--- config.mk ---
export PLATFORM = asap7
export DESIGN_NAME = ghost_arena_multi_flat
export DESIGN_NICKNAME = d
export VERILOG_FILES = /design/src/rtl/ghost_arena_multi_if.sv /design/src/rtl/ghost_arena_multi.sv /design/src/flat_wrapper.sv
export SDC_FILE = /design/constraint.sdc
export NUM_CORES = 1
export LEC_CHECK = 0
export CORE_MARGIN = 1.5
export CORE_UTILIZATION = 54
export CORNER = TC
export DETAILED_ROUTE_END_ITERATION = 16
export DONT_BUFFER_PORTS = 1
export PLACE_DENSITY = 0.8
export SKIP_LAST_GASP = 1
export SLEW_MARGIN = 20
export SYNTH_ARGS = -nofsm -noshare
export SYNTH_HDL_FRONTEND = slang
export SYNTH_SLANG_ARGS = --single-unit
--- constraint.sdc ---
# times in ps, capacitances in fF
create_clock -name clk -period 1010 [get_ports clk]
set_input_delay 151.5 -clock clk [delete_from_list [all_inputs] [get_ports clk]]
set_output_delay 151.5 -clock clk [all_outputs]
set_load 3 [all_outputs]
--- src/rtl/ghost_arena_multi_if.sv ---
// ghost_arena_multi_if: pixel, player and game-state bundle
// between the video pipeline and the arena layer.
interface ghost_arena_multi_if #(
  parameter int NUM_PLAYERS = 2,
  parameter int CD = 12,
  parameter int COORD_W = 11
);
  logic                         frame_tick;
  logic                         restart;
  logic [COORD_W-1:0]           x;
  logic [COORD_W-1:0]           y;
  logic [NUM_PLAYERS*COORD_W-1:0] pos_x;
  logic [NUM_PLAYERS*COORD_W-1:0] pos_y;
  logic [NUM_PLAYERS*2-1:0]     orientation;
  logic [NUM_PLAYERS-1:0]       fire;
  logic [NUM_PLAYERS*CD-1:0]    colour;
  logic [CD-1:0]                si_rgb;
  logic [CD-1:0]                so_rgb;
  logic [NUM_PLAYERS*3-1:0]     lives;
  logic                         game_over;
  logic                         winner_valid;
  logic [2:0]                   winner;

  modport master (
    output frame_tick, restart, x, y, pos_x, pos_y,
    output orientation, fire, colour, si_rgb,
    input  so_rgb, lives, game_over, winner_valid, winner
  );

  modport slave (
    input  frame_tick, restart, x, y, pos_x, pos_y,
    input  orientation, fire, colour, si_rgb,
    output so_rgb, lives, game_over, winner_valid, winner
  );
endinterface

--- src/rtl/ghost_arena_multi.sv ---
// ghost_arena_multi: N-player bullets, hits, lives and
// hit-flash, composited over the incoming pixel stream.
module ghost_arena_multi #(
  parameter int NUM_PLAYERS = 2,
  parameter int CD = 12,
  parameter int COORD_W = 11,
  parameter int H_RES = 640,
  parameter int V_RES = 480,
  parameter int SPRITE_SIZE = 32,
  parameter int BULLET_SIZE = 4,
  parameter int BULLET_SPEED = 4,
  parameter int MAX_LIVES = 3,
  parameter int FLASH_FRAMES = 16,
  parameter logic [CD-1:0] BULLET_COLOR = CD'(12'hFF0)
) (
  input logic clk,
  input logic reset,
  ghost_arena_multi_if.slave bus
);

  localparam int SW = COORD_W + 2;
  localparam int FLW = $clog2(FLASH_FRAMES + 1);
  localparam int FW = (FLW < 3) ? 3 : FLW;

  localparam logic signed [SW-1:0] SPD = SW'(BULLET_SPEED);
  localparam logic signed [SW-1:0] XMAX = SW'(H_RES - BULLET_SIZE);
  localparam logic signed [SW-1:0] YMAX = SW'(V_RES - BULLET_SIZE);
  localparam logic signed [SW-1:0] SPR = SW'(SPRITE_SIZE);
  localparam logic signed [SW-1:0] BSZ = SW'(BULLET_SIZE);
  localparam logic [COORD_W-1:0] OFS =
    COORD_W'(SPRITE_SIZE / 2 - BULLET_SIZE / 2);
  localparam logic [COORD_W:0] BSU = (COORD_W + 1)'(BULLET_SIZE);
  localparam logic [COORD_W:0] SPU = (COORD_W + 1)'(SPRITE_SIZE);
  localparam logic [2:0] LMAX = 3'(MAX_LIVES);
  localparam logic [FW-1:0] FLOAD = FW'(FLASH_FRAMES);

  typedef enum logic {IDLE, FLIGHT} bst_t;

  bst_t               st_q  [NUM_PLAYERS];
  bst_t               st_d  [NUM_PLAYERS];
  logic [COORD_W-1:0] bx_q  [NUM_PLAYERS];
  logic [COORD_W-1:0] bx_d  [NUM_PLAYERS];
  logic [COORD_W-1:0] by_q  [NUM_PLAYERS];
  logic [COORD_W-1:0] by_d  [NUM_PLAYERS];
  logic [1:0]         dir_q [NUM_PLAYERS];
  logic [1:0]         dir_d [NUM_PLAYERS];
  logic [2:0]         lv_q  [NUM_PLAYERS];
  logic [2:0]         lv_d  [NUM_PLAYERS];
  logic [FW-1:0]      fl_q  [NUM_PLAYERS];
  logic [FW-1:0]      fl_d  [NUM_PLAYERS];

  logic [COORD_W-1:0] pxa [NUM_PLAYERS];
  logic [COORD_W-1:0] pya [NUM_PLAYERS];
  logic [1:0]         ori [NUM_PLAYERS];
  logic [CD-1:0]      col [NUM_PLAYERS];
  logic signed [SW-1:0] nx [NUM_PLAYERS];
  logic signed [SW-1:0] ny [NUM_PLAYERS];

  logic [NUM_PLAYERS-1:0] pend_q, pend_d, fire_q, rise;
  logic [NUM_PLAYERS-1:0] off, hit, hurt;
  logic       go_q, go_d, wv_q, wv_d;
  logic [2:0] win_q, win_d;
  logic [3:0] cnt;
  logic [2:0] idx;
  logic [CD-1:0] pix_d, pix_q;

  function automatic logic signed [SW-1:0] sx(
    input logic [COORD_W-1:0] v);
    return signed'({2'b00, v});
  endfunction

  function automatic logic ovl(
    input logic signed [SW-1:0] b,
    input logic signed [SW-1:0] p);
    return (b < p + SPR) && (b + BSZ > p);
  endfunction

  function automatic logic inb(
    input logic [COORD_W-1:0] px, py, ox, oy,
    input logic [COORD_W:0] sz);
    return ({1'b0, px} >= {1'b0, ox}) &&
           ({1'b0, px} < {1'b0, ox} + sz) &&
           ({1'b0, py} >= {1'b0, oy}) &&
           ({1'b0, py} < {1'b0, oy} + sz);
  endfunction

  assign rise = bus.fire & ~fire_q;

  // Unpack the flat per-player buses.
  always_comb begin
    for (int i = 0; i < NUM_PLAYERS; i++) begin
      pxa[i] = bus.pos_x[i*COORD_W +: COORD_W];
      pya[i] = bus.pos_y[i*COORD_W +: COORD_W];
      ori[i] = bus.orientation[i*2 +: 2];
      col[i] = bus.colour[i*CD +: CD];
    end
  end

  // Candidate next bullet position and off-screen test.
  always_comb begin
    for (int i = 0; i < NUM_PLAYERS; i++) begin
      nx[i] = sx(bx_q[i]);
      ny[i] = sx(by_q[i]);
      unique case (dir_q[i])
        2'b00: nx[i] = sx(bx_q[i]) + SPD;
        2'b01: nx[i] = sx(bx_q[i]) - SPD;
        2'b10: ny[i] = sx(by_q[i]) - SPD;
        2'b11: ny[i] = sx(by_q[i]) + SPD;
      endcase
      off[i] = (nx[i] < 0) || (ny[i] < 0) ||
               (nx[i] > XMAX) || (ny[i] > YMAX);
    end
  end

  // Each live bullet picks its lowest-index live victim.
  always_comb begin
    logic found;
    found = 1'b0;
    hit = '0;
    hurt = '0;
    for (int i = 0; i < NUM_PLAYERS; i++) begin
      found = 1'b0;
      if (st_q[i] == FLIGHT && !go_q) begin
        for (int j = 0; j < NUM_PLAYERS; j++) begin
          if (!found && j != i && lv_q[j] != 3'd0 &&
              ovl(nx[i], sx(pxa[j])) &&
              ovl(ny[i], sx(pya[j]))) begin
            found = 1'b1;
            hurt[j] = 1'b1;
          end
        end
      end
      hit[i] = found;
    end
  end

  // Next-state for bullets, lives, flash and game result.
  always_comb begin
    st_d = st_q;
    bx_d = bx_q;
    by_d = by_q;
    dir_d = dir_q;
    lv_d = lv_q;
    fl_d = fl_q;
    pend_d = pend_q;
    go_d = go_q;
    wv_d = wv_q;
    win_d = win_q;
    cnt = '0;
    idx = '0;
    if (bus.restart) begin
      for (int i = 0; i < NUM_PLAYERS; i++) begin
        st_d[i] = IDLE;
        lv_d[i] = LMAX;
        fl_d[i] = '0;
      end
      pend_d = '0;
      go_d = 1'b0;
      wv_d = 1'b0;
      win_d = '0;
    end else if (bus.frame_tick) begin
      for (int i = 0; i < NUM_PLAYERS; i++) begin
        if (st_q[i] == IDLE) begin
          if (pend_q[i] && lv_q[i] != 3'd0 && !go_q) begin
            st_d[i] = FLIGHT;
            bx_d[i] = pxa[i] + OFS;
            by_d[i] = pya[i] + OFS;
            dir_d[i] = ori[i];
          end
        end else if (off[i] || hit[i]) begin
          st_d[i] = IDLE;
        end else begin
          bx_d[i] = nx[i][COORD_W-1:0];
          by_d[i] = ny[i][COORD_W-1:0];
        end
        pend_d[i] = rise[i] && (st_d[i] == IDLE);
        if (hurt[i]) begin
          lv_d[i] = (lv_q[i] != 3'd0) ? lv_q[i] - 3'd1 : 3'd0;
          fl_d[i] = FLOAD;
        end else if (fl_q[i] != '0) begin
          fl_d[i] = fl_q[i] - 1'b1;
        end
      end
      for (int k = 0; k < NUM_PLAYERS; k++) begin
        if (lv_d[k] != 3'd0) begin
          cnt = cnt + 4'd1;
          idx = 3'(k);
        end
      end
      go_d = (cnt <= 4'd1);
      wv_d = (cnt == 4'd1);
      win_d = (cnt == 4'd1) ? idx : 3'd0;
    end else begin
      for (int i = 0; i < NUM_PLAYERS; i++) begin
        if (rise[i] && st_q[i] == IDLE) pend_d[i] = 1'b1;
      end
    end
  end

  // Game state register.
  always_ff @(posedge clk or negedge reset) begin
    if (!reset) begin
      for (int i = 0; i < NUM_PLAYERS; i++) begin
        st_q[i] <= IDLE;
        bx_q[i] <= '0;
        by_q[i] <= '0;
        dir_q[i] <= '0;
        lv_q[i] <= LMAX;
        fl_q[i] <= '0;
      end
      pend_q <= '0;
      fire_q <= '0;
      go_q <= 1'b0;
      wv_q <= 1'b0;
      win_q <= '0;
    end else begin
      st_q <= st_d;
      bx_q <= bx_d;
      by_q <= by_d;
      dir_q <= dir_d;
      lv_q <= lv_d;
      fl_q <= fl_d;
      pend_q <= pend_d;
      fire_q <= bus.fire;
      go_q <= go_d;
      wv_q <= wv_d;
      win_q <= win_d;
    end
  end

  // Pixel mux: bullets over visible players over background.
  always_comb begin
    logic taken;
    taken = 1'b0;
    pix_d = bus.si_rgb;
    for (int i = 0; i < NUM_PLAYERS; i++) begin
      if (!taken && st_q[i] == FLIGHT &&
          inb(bus.x, bus.y, bx_q[i], by_q[i], BSU)) begin
        taken = 1'b1;
        pix_d = BULLET_COLOR;
      end
    end
    for (int i = 0; i < NUM_PLAYERS; i++) begin
      if (!taken && lv_q[i] != 3'd0 &&
          !(fl_q[i] != '0 && !fl_q[i][2]) &&
          inb(bus.x, bus.y, pxa[i], pya[i], SPU)) begin
        taken = 1'b1;
        pix_d = col[i];
      end
    end
  end

  // Registered pixel output.
  always_ff @(posedge clk or negedge reset) begin
    if (!reset) pix_q <= '0;
    else pix_q <= pix_d;
  end

  // Flatten lives onto the bus.
  always_comb begin
    bus.lives = '0;
    for (int i = 0; i < NUM_PLAYERS; i++) begin
      bus.lives[i*3 +: 3] = lv_q[i];
    end
  end

  assign bus.so_rgb = pix_q;
  assign bus.game_over = go_q;
  assign bus.winner_valid = wv_q;
  assign bus.winner = win_q;

endmodule
--- src/flat_wrapper.sv ---
// flat-port wrapper written by rule: the top's interface ports become plain ports
module ghost_arena_multi_flat 
#(
  parameter int NUM_PLAYERS = 2,
  parameter int CD = 12,
  parameter int COORD_W = 11,
  parameter int H_RES = 640,
  parameter int V_RES = 480,
  parameter int SPRITE_SIZE = 32,
  parameter int BULLET_SIZE = 4,
  parameter int BULLET_SPEED = 4,
  parameter int MAX_LIVES = 3,
  parameter int FLASH_FRAMES = 16,
  parameter logic [CD-1:0] BULLET_COLOR = CD'(12'hFF0)
)
  (clk, reset, bus_frame_tick, bus_restart, bus_x, bus_y, bus_pos_x, bus_pos_y, bus_orientation, bus_fire, bus_colour, bus_si_rgb, bus_so_rgb, bus_lives, bus_game_over, bus_winner_valid, bus_winner);
  ghost_arena_multi_if #(.NUM_PLAYERS(NUM_PLAYERS), .CD(CD), .COORD_W(COORD_W)) bus_i ();
  input logic clk;
  input logic reset;
  input wire logic [$bits(bus_i.frame_tick)-1:0] bus_frame_tick;
  input wire logic [$bits(bus_i.restart)-1:0] bus_restart;
  input wire logic [$bits(bus_i.x)-1:0] bus_x;
  input wire logic [$bits(bus_i.y)-1:0] bus_y;
  input wire logic [$bits(bus_i.pos_x)-1:0] bus_pos_x;
  input wire logic [$bits(bus_i.pos_y)-1:0] bus_pos_y;
  input wire logic [$bits(bus_i.orientation)-1:0] bus_orientation;
  input wire logic [$bits(bus_i.fire)-1:0] bus_fire;
  input wire logic [$bits(bus_i.colour)-1:0] bus_colour;
  input wire logic [$bits(bus_i.si_rgb)-1:0] bus_si_rgb;
  output wire logic [$bits(bus_i.so_rgb)-1:0] bus_so_rgb;
  output wire logic [$bits(bus_i.lives)-1:0] bus_lives;
  output wire logic [$bits(bus_i.game_over)-1:0] bus_game_over;
  output wire logic [$bits(bus_i.winner_valid)-1:0] bus_winner_valid;
  output wire logic [$bits(bus_i.winner)-1:0] bus_winner;
  assign bus_i.frame_tick = bus_frame_tick;
  assign bus_i.restart = bus_restart;
  assign bus_i.x = bus_x;
  assign bus_i.y = bus_y;
  assign bus_i.pos_x = bus_pos_x;
  assign bus_i.pos_y = bus_pos_y;
  assign bus_i.orientation = bus_orientation;
  assign bus_i.fire = bus_fire;
  assign bus_i.colour = bus_colour;
  assign bus_i.si_rgb = bus_si_rgb;
  assign bus_so_rgb = bus_i.so_rgb;
  assign bus_lives = bus_i.lives;
  assign bus_game_over = bus_i.game_over;
  assign bus_winner_valid = bus_i.winner_valid;
  assign bus_winner = bus_i.winner;
  ghost_arena_multi #(.NUM_PLAYERS(NUM_PLAYERS), .CD(CD), .COORD_W(COORD_W), .H_RES(H_RES), .V_RES(V_RES), .SPRITE_SIZE(SPRITE_SIZE), .BULLET_SIZE(BULLET_SIZE), .BULLET_SPEED(BULLET_SPEED), .MAX_LIVES(MAX_LIVES), .FLASH_FRAMES(FLASH_FRAMES), .BULLET_COLOR(BULLET_COLOR)) u_core (.clk(clk), .reset(reset), .bus(bus_i));
endmodule
Yosys cells after proc, flatten, opt, wreduce, memory -nomap -nowiden. Index checks and enable logic that the tools add are counted.

Flip-flop bits (word level): 87. Bits of input ports: 112. Output and inout port bits: 23. Logic and storage cells: 252.

Add/subtract/negate cells: 33. $lt $le $gt $ge: 33. Eq/ne operators: 9. Multiplexer cells: 73. Bitwise operators: 7. Reductions and logical operators: 78.

Operators with widths (count): 11-bit two-way mux (12); 13-bit case mux with 2 select lines (4); 11-bit by 3-bit adder with 12-bit output, second input constant (8); 11-bit by 6-bit adder with 12-bit output, second input constant (8); 11-bit by 12-bit less-than comparator with 1-bit output (8); 11-bit greater-or-equal comparator (8); 13-bit by 4-bit adder with 13-bit output, second input constant (4); 13-bit by 12-bit greater-than comparator with 1-bit output (4); 13-bit by 1-bit less-than comparator with 1-bit output, second input constant (4); 13-bit less-than comparator (4); 12-bit two-way mux (4); 11-bit by 3-bit subtractor with 12-bit output, second input constant (4); 11-bit by 4-bit adder with 11-bit output, second input constant (4); 1-bit logical AND (41); 3-bit two-way mux (10); 13-bit by 10-bit greater-than comparator with 1-bit output, second input constant (2); 13-bit by 11-bit greater-than comparator with 1-bit output, second input constant (2); 1-bit two-way mux (26); 3-bit nonzero test (8); 10-bit two-way mux (2); 4-bit two-way mux (5); 5-bit two-way mux (4); 4-bit AND reduction (4); 6-bit two-way mux (2); 18 further kinds (51).

Longest topological paths before layout. Gate-level depths: netlist (run 1).

Word-level depth: 24. Gate-level depth with buffers: 16. Gate-level depth less buffers: 12.

Least setup slack after synthesis (run 1). No wires, ideal clock.

Kind: input to register. From: input port bus_pos_y[6]. To: register u_core.by_q[6] (netlist name). Library setup time: 28.4 ps. Arrival: 555.1 ps. Setup slack: 426.5 ps. Cell stages on the path: 14. Path buffers: 3. Cells stage by stage: BUFx2 -> AND2x2 -> AND4x1 -> XNOR2x2 -> AO22x2 -> AO221x1 -> OR4x1 -> AND2x2 -> AO21x1 -> OA21x2 -> BUFx6f -> BUFx3 -> OR3x1 -> OAI21x1.

Longest elaborated chain between the ends: 9. Elaborated cells on any way between the ends: 10. Classes of those cells: add/sub (1); order compare (2); eq/ne (1); mux (2); reduce/logical (4).

RTL lines: from (decl) (RTL line flat_wrapper.sv:25) `input wire logic [$bits(bus_i.pos_y)-1:0] bus_pos_y;`; 11-bit by 6-bit adder with 12-bit output; 13-bit less-than comparator (RTL line ghost_arena_multi.sv:75) `return (b < p + SPR) && (b + BSZ > p);`; 1-bit logical AND (*) (RTL line ghost_arena_multi.sv:75); 1-bit logical AND (*) (RTL line ghost_arena_multi.sv:126) `ovl(nx[i], sx(pxa[j])) &&`; 1-bit two-way mux (*) (RTL line ghost_arena_multi.sv:125) `if (!found && j != i && lv_q[j] != 3'd0 &&`; 1-bit two-way mux (*) (RTL line ghost_arena_multi.sv:123) `if (st_q[i] == FLIGHT && !go_q) begin`; 1-bit logical OR (*) (RTL line ghost_arena_multi.sv:170) `end else if (off[i] || hit[i]) begin`; 2-bit != test (no line) (*); 4-bit AND reduction (no line) (*); to (signal assigned) (RTL line ghost_arena_multi.sv:219) `by_q <= by_d;`; to (decl) (RTL line ghost_arena_multi.sv:43) `logic [COORD_W-1:0] by_q [NUM_PLAYERS];`.

Every way passes the cells marked *; elsewhere a longest branch is shown, timed or not. A chain may end at the register's enable or synchronous reset.

Worst setup path in the final report (run 1).
From: register u_core.dir_q[3] (netlist name). To: register u_core.by_q[13] (netlist name).

Longest elaborated chain between the ends: 12. Elaborated cells on any way between the ends: 30. Classes of those cells: add/sub (2); order compare (8); eq/ne (4); mux (6); reduce/logical (10).

RTL lines: from (decl) (RTL line ghost_arena_multi.sv:45) `logic [1:0] dir_q [NUM_PLAYERS];`; from (signal assigned) (RTL line ghost_arena_multi.sv:220) `dir_q <= dir_d;`; 2-bit by 1-bit == test with 1-bit output / 2-bit logical NOT (equally long branches); 13-bit case mux with 2 select lines (RTL line ghost_arena_multi.sv:104) `unique case (dir_q[i])`; 13-bit by 4-bit adder with 13-bit output; 13-bit by 12-bit greater-than comparator with 1-bit output (RTL line ghost_arena_multi.sv:75); 1-bit logical AND (RTL line ghost_arena_multi.sv:75); 1-bit logical AND (RTL line ghost_arena_multi.sv:125); 1-bit logical AND (RTL line ghost_arena_multi.sv:126); 1-bit two-way mux (RTL line ghost_arena_multi.sv:125); 1-bit two-way mux (RTL line ghost_arena_multi.sv:123); 1-bit logical OR (RTL line ghost_arena_multi.sv:170); 2-bit != test (no line); 4-bit AND reduction (no line).

Several ways; a longest one is shown, not always the timed one. The select of a mux whose other input is x is not followed.

==> flow_metrics.env, run 1 <==
export IMPL_finalSetupViolCount=0
export IMPL_fp_row_count=74
export IMPL_synth_cell_types=50
export IMPL_yosys_top_cells_area="DFFASRHQNx1, XNOR2x2, AO21x1, OA21x2, BUFx2"
export IMPL_crit_type="reg -> reg"
export IMPL_ys_warn_count=1
export IMPL_seq_area_frac_synth_pct=14.44
export IMPL_worstPathMaxFanout=27
export IMPL_die_area_um2=544.0
export IMPL_end_kind="register"
export IMPL_cts_buffer_depth=2
export IMPL_synth_area_per_cell_um2=0.1156
export IMPL_wl_per_cell_um=2.910
export IMPL_postCtsSetupRepairBufs=0
export IMPL_area_growth_pct=-1.019
export IMPL_stdcell_count=2011
export IMPL_root_buffer="BUFx4"
export IMPL_leakage_nw=160.5
export IMPL_wl_m2_mm=1.793
export IMPL_die_width_um=23.32
export IMPL_h_tree_depth=3
export IMPL_tightest_slew_ps=244.7
export IMPL_max_freq_mhz=1324
export IMPL_slew_viol_final=0
export IMPL_drc=0
export IMPL_grt_start_max_net_pins=86
export IMPL_setup_tns_final_ps=0
export IMPL_first_pass_iters=4
export IMPL_total_power_mw=0.7785
export IMPL_drt_iter0_drc=536
export IMPL_netlist_instances=1929
export IMPL_antenna_cells=0
export IMPL_cpPeakStageDelay_ps=150
export IMPL_path_clk_slew_ps=31
export IMPL_netlist_top_cell_by_area="DFFASRHQNx1"
export IMPL_io_pins=135
export IMPL_critPathLaunchType="register"
export IMPL_groute_usage_overall_pct=12.49
export IMPL_die_h_um=23.32
export IMPL_netlist_area_um2=223.1
export IMPL_hold_viol=0
export IMPL_cts_tree="built"
export IMPL_routed_wl_m4_um=990
export IMPL_num_nets_final=1970
export IMPL_grt_pass1_vias=16235
export IMPL_drtAntennaViolNets=0
export IMPL_synth_top_cell_area_share_pct=14.44
export IMPL_min_path_type="in -> async"
export IMPL_vias=18761
export IMPL_cts_resized=0
export IMPL_dp_cells=1995
export IMPL_crit_slowest_cell="DFFASRHQNx1"
export IMPL_gp_congestion=0.6203
export IMPL_fp_coreArea_um2=405.7
export IMPL_ctsHoldBuffers=0
export IMPL_crit_chain="INVx1, AND5x2, AND4x1, OR3x1, XNOR2x2, OR4x1, OA222x2, AO21x1, OA211x2, NAND3x1, OA211x2"
export IMPL_cpMostUsedCell="OA211x2"
export IMPL_dr_wl_m3_mm=2.869
export IMPL_relSlewSlack_pct=23.53
export IMPL_critPathArrivalTime_ps=809
export IMPL_routed_wl_mm=5.853
export IMPL_final_cell_mix="INVx1, AO21x1, XNOR2x2"
export IMPL_start_util_pct=54.99
export IMPL_grt_ovfl_total=0
export IMPL_vdd_drop_max_mv=1.334
export IMPL_period_minus_slack_ps=755.2
export IMPL_synth_ff_type="DFFASRHQNx1"
export IMPL_drv_cap=0
export IMPL_vias_per_cell=9.329
export IMPL_drive_gt1_share_pct=32.31
export IMPL_ys_seq_elements=85
export IMPL_fin_skew_ps=6.527
export IMPL_clk_latency_ps=73
export IMPL_grt_first_pass_wirelength_mm=8.793
export IMPL_cts_made_buffers=9
export IMPL_portBuffers=0
export IMPL_status="completed"
export IMPL_rsz0062_at_grt="no"
export IMPL_async_flop_share_pct=100.0
export IMPL_dp_hpwl_mm=4.539
export IMPL_final_common_cell="INVx1"
export IMPL_power_density_nw_per_um2=3526
export IMPL_critPathRequiredTime_ps=1064
export IMPL_finalCritPeriodShare_pct=74.78
export IMPL_cts_sinks=85
sequential cells by signal, indices dropped and copies added (netlist names):
register                 cells
u_core.bus.winner            1
u_core.dir_q                 4
u_core.st_q                  2
u_core.fl_q                 10
u_core.bus.lives             6
u_core.by_q                 22
u_core.bus.game_over         1
u_core.bus.so_rgb           12
u_core.bx_q                 22
u_core.bus.winner_valid      1
u_core.fire_q                2
u_core.pend_q                2
critical path, delay by kind of cell, from the launching register on:
kind	cells	cell delay [ps]
xor+xnor	1	39
compound gates	4	151
flops	1	150
buf+inv	1	115
simple gates	5	269
Yosys cell counts, types with 7 or more instances:
cell type	count
INVx1	171
BUFx2	150
AO21x1	141
XNOR2x2	124
OA21x2	117
OR3x1	112
NAND2x1	105
AND3x1	104
AND2x2	85
DFFASRHQNx1	85
OA211x2	71
OR4x1	60
OAI21x1	57
NOR2x1	54
OR2x2	54
MAJx2	51
AO221x1	41
AOI21x1	39
AND4x1	35
AO22x1	24
OA22x2	22
XOR2x2	22
AND5x1	21
AO32x1	21
AOI221x1	21
AOI211x1	19
BUFx3	15
OR5x1	15
AOI22x1	14
NOR3x1	14
NAND3x1	12
AO211x2	11
OA222x2	8
OAI22x1	7
where the power goes:
group          total (mW)  internal (mW)  switching [mW]
sequential          0.173          0.103          0.0705
clock              0.0645         0.0211          0.0434
combinational       0.541          0.288           0.252
layout make-up:
| class | count | area (um2) |
|---|---|---|
| clock buffers | 9 | 0.9185 |
| clock inverters | 7 | 1.575 |
| fillers | 2082 | 184.9 |
| inverters | 171 | 7.480 |
| multi-input cells | 1501 | 170.2 |
| flip-flops and latches | 85 | 32.22 |
| well taps | 148 | 4.316 |
| tie cells | 87 | 3.805 |
| repair buffers | 3 | 0.2624 |
cells by family (layout without fill, tap and decap cells):
group	count (synthesis)	in the layout	share of synthesized area, %
AO/OA/AOI/OAI	628	628	34.16
other	2	87	0.03922
adder cells (fa/ha/maj)	51	51	3.000
flip-flops	85	85	14.44
buffers and inverters	341	190	9.209
XOR/XNOR	148	148	10.65
AND/OR/NAND/NOR	674	674	28.50
worst paths after layout:
kind | slack, ps | depth (start not counted) | start | to
worst max-delay path | 255 | 11 | u_core.dir_q[3]$_DFFE_PN0P_ | u_core.by_q[13]$_DFFE_PN0P_
worst min-delay path | 51 | 0 | reset | u_core.fl_q[8]$_DFFE_PN0P_
worst max register to register | 255 | 11 | u_core.dir_q[3]$_DFFE_PN0P_ | u_core.by_q[13]$_DFFE_PN0P_
worst min register to register | 56 | 1 | u_core.bus.winner[0]$_DFFE_PN0P_ | u_core.bus.winner[0]$_DFFE_PN0P_
max in group asynchronous | 878 | 0 | reset | u_core.bus.lives[3]$_DFFE_PN1P_
min in group clk | 56 | 1 | u_core.bus.winner[0]$_DFFE_PN0P_ | u_core.bus.winner[0]$_DFFE_PN0P_
stage by stage:
| step | setup slack (ps) | hold slack (ps) | cell area [um2] | util, % |
|---|---|---|---|---|
| floorplan | 426.5 | 54.75 | 226.8 | - |
| global placement | 284.7 | 57.29 | 218.3 | 53.81 |
| detailed placement | 275.1 | 58.13 | 218.3 | 53.81 |
| CTS | 276.3 | 52.26 | 220.8 | 54.43 |
| global route | 241.8 | 49.02 | 220.8 | 54.43 |
| finish | 254.8 | 51.30 | 220.8 | 54.43 |
metal layers:
layer	part of all wire [%]	vias to the layer above	global-route usage [%]
M1	-	6824	-
M2	31	10162	28.34
M3	49	1591	25.74
M4	17	178	3.941
M5	3.3	4	2.501
M6	0.017	2	0
M7	0.10	-	0.1355
(Power assumes the default switching activity.)
==> run 2: changes to the inputs <==
--- a/config.mk
+++ b/config.mk
@@ -10,7 +10,7 @@
 export CORNER = TC
 export DETAILED_ROUTE_END_ITERATION = 16
 export DONT_BUFFER_PORTS = 1
-export PLACE_DENSITY = 0.8
+export PLACE_DENSITY = 0.82
 export SKIP_LAST_GASP = 1
 export SLEW_MARGIN = 20
 export SYNTH_ARGS = -nofsm -noshare
==> constraint.sdc (replaced) <==
# times in ps, capacitances in fF
create_clock -name clk -period 610 [get_ports clk]
set_input_delay 91.5 -clock clk [delete_from_list [all_inputs] [get_ports clk]]
set_output_delay 91.5 -clock clk [all_outputs]
set_load 3 [all_outputs]
==> run 2 against run 1 <==
Clock power increased by 77%; design area rose by 2.5%; routed wire length about the same; clock skew up 0.55 ps; critical endpoint is now u_core.bx_q[8]$_DFFE_PN0P_.
==> flow_metrics.env, run 2 (synthesis results as in run 1) <==
export IMPL_status="completed"
export IMPL_fp_coreArea_um2=405.7
export IMPL_fill_cells=2034
export IMPL_tightest_slew_ps=193.3
export IMPL_die_h_um=23.32
export IMPL_drc=0
export IMPL_min_to="u_core.bus.lives[2]$_DFFE_PN0P_"
export IMPL_hp_start="bus_restart"
export IMPL_routed_wl_m4_mm=1.004
export IMPL_antenna_cells=0
export IMPL_final_util_pct=55.78
export IMPL_drt_iter0_drc=651
export IMPL_critPathLaunchType="register"
export IMPL_r2r_end="u_core.bx_q[8]$_DFFE_PN0P_"
export IMPL_cts_sinks=85
export IMPL_worstPathMaxFanout=16
export IMPL_portBuffers=0
export IMPL_start_util_pct=54.99
export IMPL_fp_row_count=74
export IMPL_vdd_drop_max_mv=2.045
export IMPL_clk_latency_ps=74
export IMPL_finalCritPeriodShare_pct=97.50
export IMPL_die_area_um2=544.0
export IMPL_first_pass_iters=4
export IMPL_cts_tree="built"
export IMPL_period_minus_slack_ps=594.8
export IMPL_grt_start_max_net_pins=62
export IMPL_min_path_cells=1
export IMPL_area_sequential_um2=32.22
export IMPL_area_growth_pct=1.444
export IMPL_grt_ovfl_total=0
export IMPL_max_freq_mhz=1681
export IMPL_routed_wl_mm=5.849
export IMPL_drv_cap=0
export IMPL_vias=19082
export IMPL_hold_viol=0
export IMPL_cts_buffer_depth=2
export IMPL_h_tree_depth=3
export IMPL_path_clk_slew_ps=35
export IMPL_num_nets_final=2030
export IMPL_drive_gt1_share_pct=34.43
export IMPL_grt_pass1_vias=16721
export IMPL_r2r_start="u_core.dir_q[1]$_DFFE_PN0P_"
export IMPL_grt_first_pass_wirelength_mm=8.805
export IMPL_root_buffer="BUFx4"
export IMPL_dr_wl_m3_mm=2.891
export IMPL_final_cell_mix="INVx1, AO21x1, XNOR2x2"
export IMPL_r2r_cells=14
export IMPL_relSlewSlack_pct=39.58
export IMPL_power_density_nw_per_um2=5879
export IMPL_leakage_nw=169.5
export IMPL_slew_viol_final=0
export IMPL_die_width_um=23.32
export IMPL_dp_hpwl_mm=4.569
export IMPL_setup_tns_final_ps=0
export IMPL_rsz0062_at_grt="no"
export IMPL_gp_congestion=0.6208
export IMPL_holdWs_ps=5.259
export IMPL_wl_per_cell_um=2.824
export IMPL_cts_made_buffers=9
export IMPL_dp_cells=2048
export IMPL_crit_type="reg -> reg"
export IMPL_end_kind="register"
export IMPL_final_common_cell="INVx1"
export IMPL_critPathRequiredTime_ps=663
export IMPL_drtAntennaViolNets=0
export IMPL_stdcell_count=2071
export IMPL_vias_per_cell=9.214
export IMPL_fin_skew_ps=7.072
export IMPL_io_pins=135
export IMPL_multiInputGateArea_um2=170.2
export IMPL_groute_usage_overall_pct=12.46
export IMPL_wl_m2_mm=1.764
export IMPL_critPathArrivalTime_ps=648
export IMPL_min_path_type="in -> reg"
export IMPL_finalSetupViolCount=0
export IMPL_r2r_slack_ps=15
run 2: cell count changes in the layout (fill, tap and decap cells not counted), sizes merged:
cell  delta
BUF     +60
run 2: layout make-up:
type | instances | share of cell area (%)
multi-input cells | 1501 | 75.22
flip-flops and latches | 85 | 14.24
inverters | 171 | 3.305
repair buffers | 63 | 2.500
well taps | 148 | 1.907
tie cells | 87 | 1.682
clock inverters | 7 | 0.7409
clock buffers | 9 | 0.4059
run 2: what timing repair did:
action | CTS | global route
hold endpoints to repair | 63 | 2
endpoints found under the setup margin | 0 | 4
hold buffers | 4 | 1
setup buffers | 0 | 2
run 2: how the worst max path moves through the flow:
stage	endpoint	startpoint	cells after the start	slack [ps]
global route	u_core.bx_q[8]$_DFFE_PN0P_	u_core.dir_q[1]$_DFFE_PN0P_	14	5
finish	u_core.bx_q[8]$_DFFE_PN0P_	u_core.dir_q[1]$_DFFE_PN0P_	14	15
global placement	u_core.bx_q[7]$_DFFE_PN0P_	u_core.dir_q[1]$_DFFE_PN0P_	14	22
detailed placement	u_core.bx_q[7]$_DFFE_PN0P_	u_core.dir_q[1]$_DFFE_PN0P_	14	20
CTS	u_core.bx_q[8]$_DFFE_PN0P_	u_core.dir_q[1]$_DFFE_PN0P_	14	14
floorplan	u_core.by_q[6]$_DFFE_PN0P_	u_core.by_q[6]$_DFFE_PN0P_	15	51
run 2: power by group:
group	switching, mW	internal (mW)
Clock	0.0781	0.0363
Combinational	0.494	0.502
Sequential	0.0497	0.170
run 2: per-layer routing:
layer	share of wire, %	up-vias	global-route usage (%)
M2	30	10248	27.21
M7	0	-	0
M4	17	134	4.642
M5	3.1	8	2.449
M6	0.051	0	0
M3	49	1748	26.13
M1	-	6944	-
run 2: critical path, cell delays in order (launching register included):
cell,delay (ps)
DFFASRHQNx1,75
BUFx3,40
AND5x1,50
AND5x1,44
AO21x1,23
XNOR2x2,45
AND4x1,24
AO32x1,41
AOI211x1,21
AND4x1,38
OR4x1,33
OA21x2,35
NOR2x2,37
BUFx3,44
OAI21x1,15
run 2: through the flow:
step	setup WS, ps	power, mW	instance area, um2
2_1_floorplan	51.50	1.124	226.8
5_1_grt	4.581	1.371	226.3
3_5_place_dp	20.16	1.200	223.1
4_1_cts	14.40	1.316	226.0
6_report	15.25	1.330	226.3
3_3_place_gp	22.00	1.186	223.1
==> run 3: changes to the inputs <==
--- a/config.mk
+++ b/config.mk
@@ -5,6 +5,7 @@
 export SDC_FILE = /design/constraint.sdc
 export NUM_CORES = 1
 export LEC_CHECK = 0
+export ABC_AREA = 1
 export CORE_MARGIN = 1.5
 export CORE_UTILIZATION = 54
 export CORNER = TC
==> run 3 against run 2 <==
Non-clock buffer count rose by 8; synthesized area rose by 6.8%; combinational power rose by 60%; maximum frequency rose by 0.34%; die area rose by 5.9%; sequential share of layout area fell by 1.1 points; sequential cell count did not move; worst hold slack improved by 4.8 ps; critical endpoint is now u_core.by_q[10]$_DFFE_PN0P_.
==> flow_metrics.env, run 3 <==
export IMPL_status="completed"
export IMPL_cp_depth=19
export IMPL_start_util_pct=54.67
export IMPL_cts_tree="built"
export IMPL_end_kind="register"
export IMPL_r2r_start="u_core.dir_q[1]$_DFFE_PN0P_"
export IMPL_leakage_nw=170.5
export IMPL_synth_comb_area_leader="simple AND/OR/NAND/NOR gates"
export IMPL_cts_made_buffers=9
export IMPL_seq_area_frac_synth_pct=13.53
export IMPL_area_growth_pct=2.884
export IMPL_hold_viol=0
export IMPL_use_m3_pct=25.44
export IMPL_die_width_um=24.00
export IMPL_die_h_um=24.00
export IMPL_antenna_cells=0
export IMPL_drt_iter0_drc=301
export IMPL_netlist_area_um2=238.1
export IMPL_portBuffers=0
export IMPL_first_pass_iters=4
export IMPL_vdd_drop_max_mv=4.140
export IMPL_path_clk_slew_ps=29
export IMPL_crit_start="u_core.dir_q[1]$_DFFE_PN0P_"
export IMPL_tightest_slew_ps=219.1
export IMPL_yosys_top_cells_count="NAND2x1, INVx1, NOR2x1"
export IMPL_r2r_cells=19
export IMPL_synth_top_cell_area_share_pct=13.53
export IMPL_root_buffer="BUFx4"
export IMPL_m4_usage_pct=4.031
export IMPL_gp_congestion=0.6416
export IMPL_relSlewSlack_pct=31.52
export IMPL_die_area_um2=576.0
export IMPL_critPathRequiredTime_ps=668
export IMPL_final_cell_mix="NAND2x1, INVx1, NOR2x1"
export IMPL_fp_coreArea_um2=435.6
export IMPL_max_freq_mhz=1687
export IMPL_cts_sinks=85
export IMPL_grt_start_max_net_pins=43
export IMPL_grt_ovfl_total=0
export IMPL_synthXorXnorAreaFrac_pct=8.498
export IMPL_path_delay_family="simple AND/OR/NAND/NOR gates"
export IMPL_power_density_nw_per_um2=7984
export IMPL_period_minus_slack_ps=592.7
export IMPL_worstPathMaxFanout=19
export IMPL_wl_per_cell_um=2.483
export IMPL_critPathBufInv=3
export IMPL_cpPeakStageDelay_ps=86
export IMPL_synth_cell_types=48
export IMPL_yosysMostFrequentCell="NAND2x1"
export IMPL_dp_hpwl_mm=4.904
export IMPL_r2r_slack_ps=17
export IMPL_drive_gt1_share_pct=22.22
export IMPL_synth_compound_area_share_pct=29.19
export IMPL_total_power_mw=1.956
export IMPL_async_flop_share_pct=100.0
export IMPL_synth_ff_type="DFFASRHQNx1"
export IMPL_fin_skew_ps=6.227
export IMPL_io_pins=135
export IMPL_setup_tns_final_ps=0
export IMPL_critPathArrivalTime_ps=650
export IMPL_drv_cap=0
export IMPL_r2r_end="u_core.by_q[10]$_DFFE_PN0P_"
export IMPL_routed_wl_mm=5.936
export IMPL_h_tree_depth=3
export IMPL_vias=18835
export IMPL_ys_warn_count=1
export IMPL_crit_chain="BUFx6f, INVx2, NOR2x1, NAND2x1, AOI21x1, NAND2x1, NOR2x2, NAND3x2, NOR2x1, NAND3x2, XOR2x2, NAND2x1, NOR2x1, OAI21x1, NAND3x1, AOI21x1, BUFx4f, OAI21x1, NAND2x2"
export IMPL_crit_end="u_core.by_q[10]$_DFFE_PN0P_"
export IMPL_num_nets_final=2345
export IMPL_yosys_area_share_simple_pct=36.62
export IMPL_min_path_type="in -> reg"
export IMPL_crit_type="reg -> reg"
export IMPL_finalSetupViolCount=0
export IMPL_netlist_top_cell_by_area="DFFASRHQNx1"
export IMPL_grt_pass1_vias=17190
export IMPL_synth_area_per_cell_um2=0.1095
export IMPL_drtAntennaViolNets=0
export IMPL_groute_usage_overall_pct=12.06
export IMPL_grt_first_pass_wirelength_mm=9.016
export IMPL_yosys_top_cells_area="DFFASRHQNx1, NAND2x1, OAI21x1, NOR2x1, AOI21x1"
export IMPL_drc=0
export IMPL_final_common_cell="NAND2x1"
export IMPL_critPathLaunchType="register"
export IMPL_fp_row_count=77
export IMPL_synthAdderAreaFrac_pct=2.094
export IMPL_crit_slowest_cell="DFFASRHQNx1"
export IMPL_vias_per_cell=7.877
export IMPL_slew_viol_final=0
export IMPL_use_m2_pct=25.64
export IMPL_netlist_instances=2175
export IMPL_finalCritPeriodShare_pct=97.17
export IMPL_ys_seq_elements=85
export IMPL_cts_buffer_depth=2
export IMPL_top_usage_layer="M2"
export IMPL_clk_latency_ps=73
[run 3: cell count changes after synthesis, moves of 53 or more]
| cell | previous run | this run |
|---|---|---|
| NOR2x1 | 54 | 253 |
| INVx1 | 171 | 298 |
| XOR2x2 | 22 | 105 |
| OR3x1 | 112 | 20 |
| OA211x2 | 71 | 10 |
| AOI21x1 | 39 | 154 |
| XNOR2x2 | 124 | 19 |
| OA21x2 | 117 | 64 |
| OAI21x1 | 57 | 197 |
| NAND2x1 | 105 | 303 |
| BUFx2 | 150 | 79 |
[run 3: final cells by class]
| type | instances | area [um2] |
|---|---|---|
| fillers | 2310 | 190.6 |
| multi-input cells | 1666 | 182.2 |
| flip-flops and latches | 85 | 32.22 |
| inverters | 313 | 14.00 |
| repair buffers | 71 | 6.780 |
| well taps | 154 | 4.491 |
| tie cells | 87 | 3.805 |
| clock buffers | 10 | 1.094 |
| clock inverters | 5 | 0.4374 |
[run 3: per-layer routing]
layer	wire (um)	share of wire, %
M2	1863	31
M3	2992	50
M4	845	14
M5	231	3.9
M6	3	0.051
M7	0	0
[run 3: report_power, final]
part	internal [mW]	switching [mW]	leakage (nW)	total, mW
Sequential	0.200	0.0612	14.3	0.261
Combinational	0.634	0.958	154	1.59
Clock	0.0363	0.0669	1.82	0.103
[run 3: worst register-to-register path: stages, from the launching register on]
cell and delay, ps:
DFFASRHQNx1 86, BUFx6f 36, INVx2 25, NOR2x1 25
NAND2x1 28, AOI21x1 17, NAND2x1 23, NOR2x2 25
NAND3x2 34, NOR2x1 28, NAND3x2 36, XOR2x2 39
NAND2x1 15, NOR2x1 14, OAI21x1 16, NAND3x1 24
AOI21x1 18, BUFx4f 39, OAI21x1 32, NAND2x2 19
[run 3: worst min-delay path by stage]
| stage | from | to | slack [ps] | depth (start not counted) |
|---|---|---|---|---|
| floorplan | u_core.bus.game_over$_DFFE_PN0P_ | u_core.bus.game_over$_DFFE_PN0P_ | 61 | 1 |
| global placement | u_core.bus.lives[2]$_DFFE_PN0P_ | u_core.bus.lives[2]$_DFFE_PN0P_ | 66 | 1 |
| detailed placement | u_core.bus.lives[2]$_DFFE_PN0P_ | u_core.bus.lives[2]$_DFFE_PN0P_ | 67 | 1 |
| CTS | bus_restart | u_core.bus.lives[2]$_DFFE_PN0P_ | 5 | 1 |
| global route | bus_restart | u_core.bus.lives[2]$_DFFE_PN0P_ | 2 | 1 |
| finish | bus_restart | u_core.bus.lives[2]$_DFFE_PN0P_ | 10 | 1 |
[run 3: per-stage QoR]
step / setup WS [ps] / instance area (um2) / hold slack [ps] / util [%] / cells
3_5_place_dp: -8.048 / 239.9 / 67.05 / 55.07 / 2344
5_1_grt: -0.5785 / 245.0 / 2.499 / 56.25 / 2391
6_report: 17.25 / 245.0 / 10.08 / 56.25 / 2391
2_1_floorplan: 69.05 / 241.9 / 61.13 / - / 2260
3_3_place_gp: 7.138 / 239.9 / 65.94 / 55.07 / 2344
4_1_cts: -0.1018 / 242.3 / 5.197 / 55.62 / 2369
[run 3: timing repair]
action | CTS | global route
setup buffers | 5 | 22
hold buffers | 5 | 0
gates resized for setup | 0 | 12
hold endpoints to repair | 44 | 0
pin swaps | 0 | 4
setup endpoints to repair | 25 | 50
[run 3: logic make-up after synthesis]
kind of cell,count (synthesis)
AO/OA/AOI/OAI,616
XOR/XNOR,126
adder cells (fa/ha/maj),38
buffers and inverters,422
flip-flops,85
other,2
AND/OR/NAND/NOR,886
